===== src/rtl/hazard_pkg.sv =====
// Shared pipeline-control types: hazard FSM states and EX branch-select encodings
// (also used by the fetch stage and the EX branch unit).
package hazard_pkg;

  typedef enum logic [1:0] {
    S_RUN    = 2'd0,
    S_LSTALL = 2'd1,
    S_MWAIT  = 2'd2
  } hz_state_e;

  localparam logic [1:0] BR_IMM_RS1 = 2'd0;
  localparam logic [1:0] BR_IMM     = 2'd1;
  localparam logic [1:0] BR_PC4     = 2'd2;

  // Encoding 3 is illegal and falls through as PC+4, i.e. not taken.
  function automatic logic is_br_taken(input logic [1:0] sel);
    return (sel == BR_IMM_RS1) || (sel == BR_IMM);
  endfunction

endpackage


===== src/rtl/hazard_ctrl_unit_sat_counter.sv =====
// Saturating up-counter used for the hazard unit's stall/flush performance counters.
module sat_counter #(
  parameter int W = 16
) (
  input  logic         clk,
  input  logic         rst,
  input  logic         inc,
  output logic [W-1:0] cnt
);

  always_ff @(posedge clk or posedge rst) begin
    if (rst)
      cnt <= '0;
    else if (inc && (cnt != {W{1'b1}}))
      cnt <= cnt + W'(1);
  end

endmodule


===== src/rtl/hazard_ctrl_unit.sv =====
// Pipeline hazard/flow controller: load-use stalls, taken-branch flushes and
// data-memory wait freezes, with saturating stall/flush counters.
module hazard_ctrl_unit
  import hazard_pkg::*;
#(
  parameter int LOAD_BUBBLES = 1,
  parameter int CNT_W        = 16
) (
  input  logic             clk,
  input  logic             rst,
  input  logic [4:0]       ID_rs1_addr,
  input  logic [4:0]       ID_rs2_addr,
  input  logic             ID_rs1_used,
  input  logic             ID_rs2_used,
  input  logic [4:0]       EX_rd_addr,
  input  logic             EX_mem_read,
  input  logic [1:0]       EX_Branch_Ctrl,
  input  logic             DM_wait,
  output logic             PC_write,
  output logic             IFID_write,
  output logic             instr_flush_sel,
  output logic             IDEX_ctrl_flush,
  output logic [CNT_W-1:0] stall_cnt,
  output logic [CNT_W-1:0] flush_cnt
);

  hz_state_e  state, state_nxt;
  logic [1:0] bub_cnt, bub_nxt;
  logic       br_taken, lu_hit, flush_ev;

  assign br_taken = is_br_taken(EX_Branch_Ctrl);
  assign lu_hit   = EX_mem_read && (EX_rd_addr != 5'd0) &&
                    ((ID_rs1_used && (ID_rs1_addr == EX_rd_addr)) ||
                     (ID_rs2_used && (ID_rs2_addr == EX_rd_addr)));

  always_comb begin
    state_nxt       = state;
    bub_nxt         = bub_cnt;
    PC_write        = 1'b1;
    IFID_write      = 1'b1;
    instr_flush_sel = 1'b0;
    IDEX_ctrl_flush = 1'b0;
    flush_ev        = 1'b0;
    case (state)
      S_LSTALL: begin
        PC_write   = 1'b0;
        IFID_write = 1'b0;
        // A memory freeze holds the pending bubble count; no bubble is issued.
        if (!DM_wait) begin
          IDEX_ctrl_flush = 1'b1;
          if (bub_cnt <= 2'd1) begin
            state_nxt = S_RUN;
            bub_nxt   = 2'd0;
          end else begin
            bub_nxt = bub_cnt - 2'd1;
          end
        end
      end
      default: begin
        // S_RUN and S_MWAIT share rules: leaving the wait evaluates as a normal cycle.
        if (DM_wait) begin
          PC_write   = 1'b0;
          IFID_write = 1'b0;
          state_nxt  = S_MWAIT;
        end else begin
          state_nxt = S_RUN;
          if (br_taken) begin
            instr_flush_sel = 1'b1;
            IDEX_ctrl_flush = 1'b1;
            flush_ev        = 1'b1;
          end else if (lu_hit) begin
            PC_write        = 1'b0;
            IFID_write      = 1'b0;
            IDEX_ctrl_flush = 1'b1;
            if (LOAD_BUBBLES > 1) begin
              bub_nxt   = 2'(LOAD_BUBBLES - 1);
              state_nxt = S_LSTALL;
            end
          end
        end
      end
    endcase
  end

  always_ff @(posedge clk or posedge rst) begin
    if (rst) begin
      state   <= S_RUN;
      bub_cnt <= 2'd0;
    end else begin
      state   <= state_nxt;
      bub_cnt <= bub_nxt;
    end
  end

  // EX holds the inserted bubble while stalling, so it cannot carry a taken branch.
  a_no_br_in_lstall: assert property (@(posedge clk) disable iff (rst)
    (state == S_LSTALL) |-> !br_taken);

  sat_counter #(.W(CNT_W)) u_stall_cnt (
    .clk (clk),
    .rst (rst),
    .inc (!PC_write),
    .cnt (stall_cnt)
  );

  sat_counter #(.W(CNT_W)) u_flush_cnt (
    .clk (clk),
    .rst (rst),
    .inc (flush_ev),
    .cnt (flush_cnt)
  );

endmodule


===== config.mk =====
export PLATFORM = ihp-sg13g2
export DESIGN_NAME = hazard_ctrl_unit
export DESIGN_NICKNAME = d
export VERILOG_FILES = /design/src/rtl/hazard_pkg.sv /design/src/rtl/hazard_ctrl_unit_sat_counter.sv /design/src/rtl/hazard_ctrl_unit.sv
export SDC_FILE = /design/constraint.sdc
export NUM_CORES = 1
export LEC_CHECK = 0
export BUFFER_PORTS_ARGS = -buffer_cell sg13g2_buf_2
export CAP_MARGIN = 0
export CORE_MARGIN = 22
export CORE_UTILIZATION = 45
export CTS_CLUSTER_SIZE = 8
export DETAILED_ROUTE_END_ITERATION = 7
export GPL_TIMING_DRIVEN = 0
export PLACE_DENSITY = 0.81
export SKIP_CTS_REPAIR_TIMING = 1
export SLEW_MARGIN = 20
export SYNTH_ARGS = -nofsm -noshare
export SYNTH_HDL_FRONTEND = slang
export SYNTH_SLANG_ARGS = --single-unit

===== constraint.sdc =====
create_clock -name clk -period 2.65 [get_ports clk]
set_input_delay 0.6625 -clock clk [delete_from_list [all_inputs] [get_ports clk]]
set_output_delay 0.6625 -clock clk [all_outputs]
set_load 0.01 [all_outputs]

; Yosys cells after proc, flatten, opt, wreduce, memory -nomap -nowiden
; Index checks and enable logic that the tools add are counted.
[totals]
ff_bits = 36
word_cells = 47
[op_classes]
add_sub_neg = 3
order_cmp = 1
eq_ne = 8
mux = 17
n_bitwise = 1
n_reduce_logical = 13
[ops]
columns = operator, n
row1 = $add 16x1->16 const B, 2
row2 = $ne 16x16->1 const B, 2
row3 = $mux 1, 12
row4 = $eq 5x5->1, 2
row5 = $mux 2, 5
row6 = $logic_and 1x1->1, 6
row7 = $reduce_bool 5->1, 1
row8 = $eq 2x1->1 const B, 2
row9 = $ne 2x2->1 const B, 2
row10 = $reduce_and 2->1, 2
row11 = $le 2x1->1 const B, 1
row12 = $logic_not 2->1, 1
row13 = $logic_or 1x1->1, 2
row14 = $sub 2x1->2 const B, 1
row15 = $logic_not 1->1, 1
row16 = $not 1->1, 1

; Depth between registers and ports, before layout
; Gate-level depths: netlist of the first run.
[logic_depth]
word_depth = 10
mapped_depth = 8
mapped_depth_nobuf = 6

; By module
; Synthesis of the first run repeated with hierarchy kept, for this count alone.
[hier_totals]
hier_cells = 176
hier_area_um2 = 3075.4
[by_module_without_submodules]
columns = module, n_inst, cells_per_inst, area_each_um2, seq_area_each_um2
row1 = sat_counter, 2, 76, 1386.2, 783.8
row2 = hazard_ctrl_unit, 1, 24, 303.0, 0.0

; Worst setup path before layout of the first run
; Ideal clock, no wire load.
[synth_timing]
path_type = input to output
startpoint = input EX_rd_addr[0]
endpoint = output PC_write
t_arrival_ns = 1.478
slack_ns = 0.509
stages = 8
path_buffers = 3
cell_sequence = xor2_1 > nor4_1 > a22oi_1 > o21ai_1 > buf_2 > buf_4 > inv_1 > buf_1
[synth_between]
elab_chain_cells = 8
[synth_rtl]
columns = element, line
row1 = "start, declared", hazard_ctrl_unit.sv:15  ; input logic [4:0] EX_rd_addr,
row2 = $eq 5x5->1 (on tied branches), "hazard_ctrl_unit.sv:33, hazard_ctrl_unit.sv:34"
row3 = $logic_and 1x1->1 (on tied branches), "hazard_ctrl_unit.sv:33, hazard_ctrl_unit.sv:34"
row4 = $logic_or 1x1->1, hazard_ctrl_unit.sv:33  ; ((ID_rs1_used && (ID_rs1_addr == EX_rd_addr)) ||
row5 = $logic_and 1x1->1 *, hazard_ctrl_unit.sv:32  ; assign lu_hit = EX_mem_read && (EX_rd_addr != 5'd0) &&
row6 = $mux 1 * (4 in series), -
row7 = "end, declared", hazard_ctrl_unit.sv:19  ; output logic PC_write,
; Mark *: on every way between the ends. The rest lies on a longest branch, timed or not.

; Final worst setup path of the first run
[layout_timing]
startpoint = input EX_rd_addr[0]
endpoint = output PC_write
[layout_between]
elab_chain_cells = 8
[layout_rtl]
columns = element, line
row1 = $eq 5x5->1 (on tied branches), "hazard_ctrl_unit.sv:33, hazard_ctrl_unit.sv:34"
row2 = $logic_and 1x1->1 (on tied branches), "hazard_ctrl_unit.sv:33, hazard_ctrl_unit.sv:34"
row3 = $logic_or 1x1->1, hazard_ctrl_unit.sv:33
row4 = $logic_and 1x1->1 *, hazard_ctrl_unit.sv:32
row5 = $mux 1 *, hazard_ctrl_unit.sv:71  ; end else if (lu_hit) begin
row6 = $mux 1 *, hazard_ctrl_unit.sv:67  ; if (br_taken) begin
row7 = $mux 1 *, hazard_ctrl_unit.sv:61  ; if (DM_wait) begin
row8 = $mux 1 *, hazard_ctrl_unit.sv:44  ; case (state)
; Marked as above.

==> results of run 1 <==
routing by layer:
| layer | part of all wire, % | vias to the layer above |
|---|---|---|
| Metal3 | 45 | 4 |
| Metal1 | - | 722 |
| Metal4 | 0.22 | 0 |
| Metal2 | 55 | 548 |
| Metal5 | 0 | - |
cell families (layout without fill, tap and decap cells):
| family | after synthesis | count (layout) | synth area share [%] |
|---|---|---|---|
| flops | 32 | 32 | 52.6 |
| buf+inv | 12 | 85 | 2.98 |
| mux | 6 | 6 | 3.65 |
| compound gates | 13 | 13 | 4.14 |
| xor+xnor | 32 | 32 | 15.6 |
| simple gates | 64 | 64 | 21.1 |
power by group through the flow:
stage	clock network [mW]	logic [mW]	registers (mW)
floorplan	0	0.0847	0.857
global placement	0	0.199	0.849
detailed placement	0	0.205	0.853
CTS	0.234	0.206	0.845
global route	0.251	0.219	0.853
finish	0.227	0.201	0.846
placed cells by master (no fill, tap or decap), types with 2 or more instances in the layout:
cell type | synthesis | routed
inv_1 | 8 | 8
o21ai_1 | 8 | 8
mux2_1 | 6 | 6
nand2_1 | 12 | 12
buf_2 | 1 | 59
dfrbpq_1 | 32 | 32
and3_1 | 3 | 3
and2_1 | 8 | 8
or2_1 | 2 | 2
a21oi_1 | 3 | 3
nand2b_1 | 2 | 2
nand4_1 | 11 | 11
nand3_1 | 11 | 11
buf_1 | 1 | 7
xnor2_1 | 21 | 21
nor4_1 | 2 | 2
buf_4 | 2 | 11
nor2_1 | 4 | 4
xor2_1 | 11 | 11
nor3_1 | 2 | 2
sequential cells by signal (all words and copies together), names as in the netlist:
| name | flops |
|---|---|
| u_flush_cnt.cnt | 16 |
| u_stall_cnt.cnt | 16 |
final cells by class:
type | instances | area, um2
Sequential cell | 32 | 1570
Fill cell | 367 | 2760
Buffer | 4 | 45.4
Multi-Input combinational cell | 115 | 1320
Clock buffer | 9 | 131
Inverter | 8 | 43.5
Timing Repair Buffer | 64 | 570
through the flow:
step	util (%)	setup WS [ns]	instances	cell area, um2
floorplan	-	0.509	159	2980
CTS	57.1	0.0781	232	3680
detailed placement	55.1	0.0796	223	3550
finish	57.2	0.145	232	3680
global route	57.2	0.0298	232	3680
global placement	54.3	0.261	216	3500
worst paths after layout:
path	to	slack [ns]	cells past startpoint
worst max-delay path	PC_write	0.14	11
worst min-delay path	u_stall_cnt.cnt[9]$_DFFE_PP0P_	0.29	1
worst max register to register	u_stall_cnt.cnt[11]$_DFFE_PP0P_	0.97	8
worst min register to register	u_stall_cnt.cnt[9]$_DFFE_PP0P_	0.29	1
max in group asynchronous	u_stall_cnt.cnt[13]$_DFFE_PP0P_	1.30	5
min in group asynchronous	u_flush_cnt.cnt[8]$_DFFE_PP0P_	0.80	3
==> flow_summary.toml, run 1 <==
[status]
status = "finished clean"

[synthesis]
synth_seq_cells = 32
ys_top_cells_by_area = "dfrbpq_1 53%, xnor2_1 10%, xor2_1 5.4%, nand4_1 4.0%, mux2_1 3.7%"
syn_nets = 182
syn_avg_cell_area_um2 = 18.7
netlist_area_um2 = 2980
netlist_instances = 159
yosys-top-cells-count = "32 x dfrbpq_1, 21 x xnor2_1, 12 x nand2_1"
synth_cell_types = 29
yosysTopAreaCellShare_pct = 52.6
yosysMostFrequentCell = "dfrbpq_1"
synth.largest_area_cell = "dfrbpq_1"
yosys_most_used_dff = "dfrbpq_1"
ys_seq_area_share_pct = 52.6
yosys_warnings = 1

[timing]
hold_ws_ns = 0.292
finalHoldViolCount = 0
max_freq_mhz = 399
final.setup.tns_ns = 0
drv_fanout = 0
relSlewSlack_pct = 89.7
tightest_slew_ns = 0.257
fin_skew_ns = 0.00448
finalMaxSlewViolations = 0
finalCriticalPeriod_ns = 2.51
setup_viol = 0
final.period_utilization_pct = 94.5
grt_setup_unrepaired = "no"

[critical_path]
crit_top_cell = "buf_2"
cp_slowest_cell = "nor4_1"
arrival_ns = 1.84
critPathLaunch = "EX_rd_addr[0]"
cp.required_ns = 1.99
path_cells = "buf_2, xor2_1, nor4_1, a22oi_1, o21ai_1, buf_2, buf_4, buf_2, inv_1, buf_1, buf_2"
critical-path-top-delay-family = "buffers and inverters"
crit_type = "primary input to output port"
cp_slowest_stage_delay_ns = 0.18
start_kind = "primary input"
timing.rr.start = "u_stall_cnt.cnt[0]$_DFFE_PP0P_"
worstPathBufferInverterCount = 7
critPathMaxFanout = 8
end_kind = "output port"

[drt]
routed-wl-metal4_um = 13
antenna_left = 0
routedWlPerCell_um = 25.1
metal3_length_um = 2610
dr.pass1.iters = 4
wl_metal2_um = 3200
avgViaCountPerCell = 5.49
drcViolationCount = 0
drt_wl_total_um = 5820
vias = 1274
drt_iter0_drc = 35

[global_route]
use_metal4_pct = 0
antenna_found_initial = 0
grtUsagemetal3_pct = 8.07
grt_pass1_vias = 1296
use_metal2_pct = 12.8
grt-ovfl-total = 0
grtUsageTotal_pct = 5.08
grt_pass1_wl_um = 8630
grt_max_degree = 9
busiest_layer = "Metal2"

[place]
hpwl_um = 4750
numPortBuffers = 57
gp_congestion = 0.616

[worst_hold_path]
min_path_type = "flop to flop"
worstHoldStart = "u_stall_cnt.cnt[9]$_DFFE_PP0P_"

[job]
maxCapViolCount = 0

[cts]
htreeDepth = 3
clk_path_buf_depth = 2
cts.sinks = 32
cts_buffers = 9
cts_tree = "done"
clock_latency_ns = 0.21
clk_pin_slew_ns = 0.04
cts_root_buf = "buf_4"

[power]
power_mw = 1.27
internal-power_mw = 1.01
seqPwrFrac_pct = 66.4
power_density_nw_per_um2 = 346
pwr-share-clk_pct = 17.8
combPwrFrac_pct = 15.8
power_leakage_nw = 190
vdd_drop_max_uv = 1740
p_sw_share_pct = 20.7
power_switching_uw = 263

[finish]
insertedDiodeCount = 0
syn2layout_area_growth_pct = 23.5
drive_gt1_share_pct = 31.9
fin_nets = 257

[die]
core_area_um2 = 6440
tap_cells = 0
io_pins = 59
die_y_um = 125
rows = 21
die-area_um2 = 15700
initial_core_util_pct = 46.3
fp.dieW_um = 125
(Power assumes the default switching activity.)
==> inputs of run 2 (changes only) <==
ABC_AREA = 1   (was unset)
PLACE_DENSITY = 0.79   (was 0.81)
==> run 2 against run 1 <==
Global-route usage increased by 0.50 points. Flip-flop and latch count unchanged. Largest power group unchanged. Sequential power decreased by 7.3%. Area after synthesis increased by 17%. Critical path type unchanged. Non-clock buffer count increased by 5. Highest routed layer unchanged. Routed wire length increased by 17%. First-iteration DRC count increased by 83%.
==> flow_summary.toml, run 2 <==
[status]
status = "finished clean"

[timing]
drv_fanout = 0
final.setup.tns_ns = 0
grt_setup_unrepaired = "no"
finalCriticalPeriod_ns = 2.35
hold_ws_ns = 0.302
final.period_utilization_pct = 88.6
max_freq_mhz = 426
relSlewSlack_pct = 90.1
finalMaxSlewViolations = 0
finalHoldViolCount = 0
setup_viol = 0
fin_skew_ns = 0.00306
tightest_slew_ns = 0.249

[synthesis]
ys_seq_area_share_pct = 44.9
syn_nets = 253
synth_cell_types = 25
synth_seq_cells = 32
yosys_most_used_dff = "dfrbpq_1"
yosysMostFrequentCell = "dfrbpq_1"
yosys_warnings = 1
yosysTopAreaCellShare_pct = 44.9
yosys-top-cells-count = "32 x dfrbpq_1, 29 x nand2_1, 28 x nand2_2, 22 x inv_1"
syn_avg_cell_area_um2 = 15.2
ys_top_cells_by_area = "dfrbpq_1 45%, nand2_2 8.7%, xnor2_1 7.1%, nand2_1 6.0%, nand3_1 4.4%"
netlist_instances = 230
synth.largest_area_cell = "dfrbpq_1"
netlist_area_um2 = 3490

[critical_path]
cp_slowest_cell = "a21oi_2"
r2r_cells = 16
path_cells = "buf_2, inv_1, o21ai_1, nor3_1, nand4_1, nand2_1, nand2_1, a21oi_2, inv_1, buf_1, buf_2"
critical-path-top-delay-family = "buffers and inverters"
critPathMaxFanout = 6
cp.required_ns = 1.99
arrival_ns = 1.68
start_kind = "primary input"
timing.rr.start = "u_stall_cnt.cnt[1]$_DFFE_PP0P_"
crit_type = "primary input to output port"
worstPathBufferInverterCount = 5
end_kind = "output port"
r2r_setup_slack_ns = 0.61
cp_slowest_stage_delay_ns = 0.16
worstReg2RegEnd = "u_stall_cnt.cnt[2]$_DFFE_PP0P_"

[cts]
clock_latency_ns = 0.22
cts_root_buf = "buf_4"
cts_tree = "done"
cts.sinks = 32
clk_pin_slew_ns = 0.04
cts_buffers = 9
htreeDepth = 3
clk_path_buf_depth = 2

[finish]
seq_area_um2 = 1570
fin_nets = 331
syn2layout_area_growth_pct = 20.6
drive_gt1_share_pct = 35.9
insertedDiodeCount = 0
layout.cells.most_common = "buf_2"
multi_input_area_um2 = 1710
final_cell_mix = "58 x buf_2, 32 x dfrbpq_1, 29 x nand2_1, 28 x nand2_2, 22 x inv_1"
n_fill_cell = 442
top_regs = "u_flush_cnt.cnt (16), u_stall_cnt.cnt (16)"

[place]
numPortBuffers = 57
hpwl_um = 5560
gp_congestion = 0.503

[drt]
vias = 1651
dr.pass1.iters = 4
antenna_left = 0
routedWlPerCell_um = 22.3
drt_wl_total_um = 6810
drt_iter0_drc = 64
drcViolationCount = 0
avgViaCountPerCell = 5.40

[global_route]
grt_pass1_wl_um = 10700
grt_pass1_vias = 1718
grt_max_degree = 9
antenna_found_initial = 0
grt-ovfl-total = 0
grtUsageTotal_pct = 5.58

[worst_hold_path]
min_to = "u_flush_cnt.cnt[2]$_DFFE_PP0P_"
worstHoldStart = "u_flush_cnt.cnt[2]$_DFFE_PP0P_"
holdPathStages = 2
min_path_type = "flop to flop"

[die]
rows = 23
initial_core_util_pct = 45.7
io_pins = 59
core_area_um2 = 7640
tap_cells = 0
fp.dieW_um = 132
die_y_um = 132
die-area_um2 = 17500

[power]
power_density_nw_per_um2 = 293
vdd_drop_max_uv = 2420
power_leakage_nw = 235

[job]
maxCapViolCount = 0
[run 2: changes by cell type in the layout (fill, tap and decap cells not counted), sizes merged, moves of 4 or more]
cell | previous run | this run
buf | 77 | 82
and2 | 8 | 0
inv | 8 | 22
o21ai | 8 | 15
xor2 | 11 | 7
mux2 | 6 | 0
nand2 | 12 | 57
nand3 | 11 | 17
nand4 | 11 | 3
nor2b | 1 | 14
nor3 | 3 | 12
xnor2 | 21 | 17
a21oi | 3 | 8
nor2 | 4 | 15
[run 2: how the worst max path moves through the flow]
stage          slack (ns)          start       end  cells after the start
3_3_place_gp         0.31  EX_rd_addr[1]  PC_write                     11
2_1_floorplan        0.59  EX_rd_addr[1]  PC_write                      9
3_5_place_dp         0.28  EX_rd_addr[1]  PC_write                     11
6_report             0.30  EX_rd_addr[1]  PC_write                     11
5_1_grt              0.18  EX_rd_addr[1]  PC_write                     11
4_1_cts              0.29  EX_rd_addr[1]  PC_write                     11
[run 2: cell type report]
class / instances / area share [%]
multi-input cells: 170 / 40.7
flip-flops and latches: 32 / 37.2
repair buffers: 67 / 14.0
clock buffers: 9 / 3.10
inverters: 22 / 2.84
plain buffers: 6 / 2.20
[run 2: logic make-up after synthesis]
group                     synth area share (%)
AOI/OAI and AO/OA                         6.29
and+or+nand+nor                           32.8
DFF                                       44.9
buffers and inverters                     6.08
xor gates and xnor gates                  9.97
[run 2: worst reg2reg max path, stage by stage, from the launching register on]
cell      delay, ns
dfrbpq_1       0.24
nand2_2        0.09
nor2b_2        0.08
nand2_2        0.07
nor2b_2        0.08
nand2_2        0.08
nor3_2         0.14
nand3_1        0.22
nor2_2         0.10
nand2_2        0.07
nor2_2         0.09
nand2_2        0.15
nand2_2        0.08
buf_8          0.08
buf_1          0.22
nand2_2        0.09
nand2_2        0.04
[run 2: where the power goes]
group          total, mW  internal [mW]  switching [mW]
clock network      0.231          0.124           0.107
logic              0.221          0.114           0.108
registers          0.784          0.732          0.0521
total               1.24          0.969           0.267
[run 2: metrics by stage]
stage                     utilization, %  total power [mW]  instances  setup WS [ns]  instance area, um2
after global routing                55.2              1.29        306          0.184                4210
final                               55.2              1.24        306          0.303                4210
after detailed placement            53.5              1.02        297          0.285                4080
after global placement              52.5              1.00        287          0.311                4010
after floorplan                        -             0.917        230          0.586                3490
after CTS                           55.2              1.25        306          0.288                4210
[run 2: routing by layer]
layer	vias to the layer above	wire [um]	global-route usage [%]
Metal5	-	0	0
Metal1	916	-	-
Metal2	710	4060	15.6
Metal3	25	2590	7.71
Metal4	0	165	0
==> inputs of run 3 (changes only) <==
RECOVER_POWER = 25   (was unset)
==> run 3 against run 2 <==
Critical path depth unchanged. Non-clock buffer count unchanged. Worst hold slack unchanged. Fmax unchanged. Routed wire length about the same. First-iteration DRC count unchanged. Worst setup slack unchanged. Design area about the same. Combinational power about the same. Via count unchanged. Sequential power about the same. Register-to-register slack about the same. Largest power group unchanged.
==> flow_summary.toml, run 3 (synthesis gave the netlist of run 2 again) <==
[status]
status = "finished clean"

[global_route]
antenna_found_initial = 0
grt-ovfl-total = 0
grt_max_degree = 9
grt_pass1_vias = 1718
grtUsageTotal_pct = 5.58
grt_pass1_wl_um = 10700

[die]
die_y_um = 132
fp.dieW_um = 132
tap_cells = 0
io_pins = 59
die-area_um2 = 17500
rows = 23
initial_core_util_pct = 45.7
core_area_um2 = 7640

[drt]
avgViaCountPerCell = 5.40
routedWlPerCell_um = 22.3
drt_wl_total_um = 6810
antenna_left = 0
dr.pass1.iters = 4
vias = 1651
drcViolationCount = 0
drt_iter0_drc = 64

[finish]
n_fill_cell = 442
top_regs = "u_flush_cnt.cnt (16), u_stall_cnt.cnt (16)"
seq_area_um2 = 1570
drive_gt1_share_pct = 35.6
insertedDiodeCount = 0
fin_nets = 331
final_cell_mix = "57 x buf_2, 32 x dfrbpq_1, 29 x nand2_1, 28 x nand2_2, 22 x inv_1"
multi_input_area_um2 = 1710
fin_area_um2 = 4210
layout.cells.most_common = "buf_2"
syn2layout_area_growth_pct = 20.6
final_cell_count_no_fill = 306

[worst_hold_path]
min_path_type = "flop to flop"

[timing]
drv_fanout = 0
finalHoldViolCount = 0
hold_ws_ns = 0.302
relSlewSlack_pct = 90.1
tightest_slew_ns = 0.249
max_freq_mhz = 426
fin_skew_ns = 0.00306
final.setup.tns_ns = 0
finalCriticalPeriod_ns = 2.35
final.period_utilization_pct = 88.6
finalMaxSlewViolations = 0
setup_viol = 0
grt_setup_unrepaired = "no"

[critical_path]
crit_type = "primary input to output port"
arrival_ns = 1.68
critPathMaxFanout = 6
start_kind = "primary input"
cp.required_ns = 1.99
end_kind = "output port"

[place]
placed_cells_incl_taps = 297
numPortBuffers = 57
gp_congestion = 0.503
hpwl_um = 5560
placed_area_um2 = 4080

[cts]
cts_root_buf = "buf_4"
clock_latency_ns = 0.22
cts_tree = "done"
cts.sinks = 32
clk_path_buf_depth = 2
clk_pin_slew_ns = 0.04
cts_buffers = 9
htreeDepth = 3

[power]
vdd_drop_max_uv = 2420
power_leakage_nw = 235
power_mw = 1.24
power_density_nw_per_um2 = 294

[job]
maxCapViolCount = 0
run 3: cell count changes in the layout (fill, tap and decap cells not counted):
cell	before	now
buf_2	58	57
buf_1	11	12
run 3: worst paths after layout:
check	slack [ns]	to	depth (start not counted)	start
worst max-delay path	0.30	PC_write	11	EX_rd_addr[1]
worst min register to register	0.30	u_flush_cnt.cnt[2]$_DFFE_PP0P_	2	u_flush_cnt.cnt[2]$_DFFE_PP0P_
min in group asynchronous	0.76	u_flush_cnt.cnt[8]$_DFFE_PP0P_	3	rst
max in group asynchronous	1.34	u_flush_cnt.cnt[3]$_DFFE_PP0P_	5	rst
worst min-delay path	0.30	u_flush_cnt.cnt[2]$_DFFE_PP0P_	2	u_flush_cnt.cnt[2]$_DFFE_PP0P_
worst max register to register	0.61	u_stall_cnt.cnt[2]$_DFFE_PP0P_	16	u_stall_cnt.cnt[1]$_DFFE_PP0P_
run 3: layer usage:
metal	vias to the layer above	GRT usage (%)	wire, um
Metal5	-	0	0
Metal1	916	-	-
Metal3	25	7.71	2590
Metal4	0	0	165
Metal2	710	15.6	4060
run 3: final cells by class:
type | count | share of cell area (%)
Buffer | 6 | 2.20
Clock buffer | 9 | 3.10
Inverter | 22 | 2.84
Multi-Input combinational cell | 170 | 40.7
Sequential cell | 32 | 37.2
Timing Repair Buffer | 67 | 14.0
run 3: power by group:
part	switching [mW]	internal, mW	total, mW
Combinational	0.108	0.114	0.221
Clock	0.107	0.124	0.231
Sequential	0.0521	0.732	0.784
Total	0.267	0.969	1.24
run 3: worst max-delay path, cell delays in order:
cell     delay [ns]
buf_2          0.07
inv_1          0.05
o21ai_1        0.07
nor3_1         0.11
nand4_1        0.12
nand2_1        0.05
nand2_1        0.09
a21oi_2        0.16
inv_1          0.13
buf_1          0.09
buf_2          0.08
run 3: metrics by stage:
step           setup WS [ns]  utilization [%]
2_1_floorplan          0.586                -
3_3_place_gp           0.311             52.5
3_5_place_dp           0.285             53.5
4_1_cts                0.288             55.2
5_1_grt                0.184             55.1
6_report               0.303             55.1
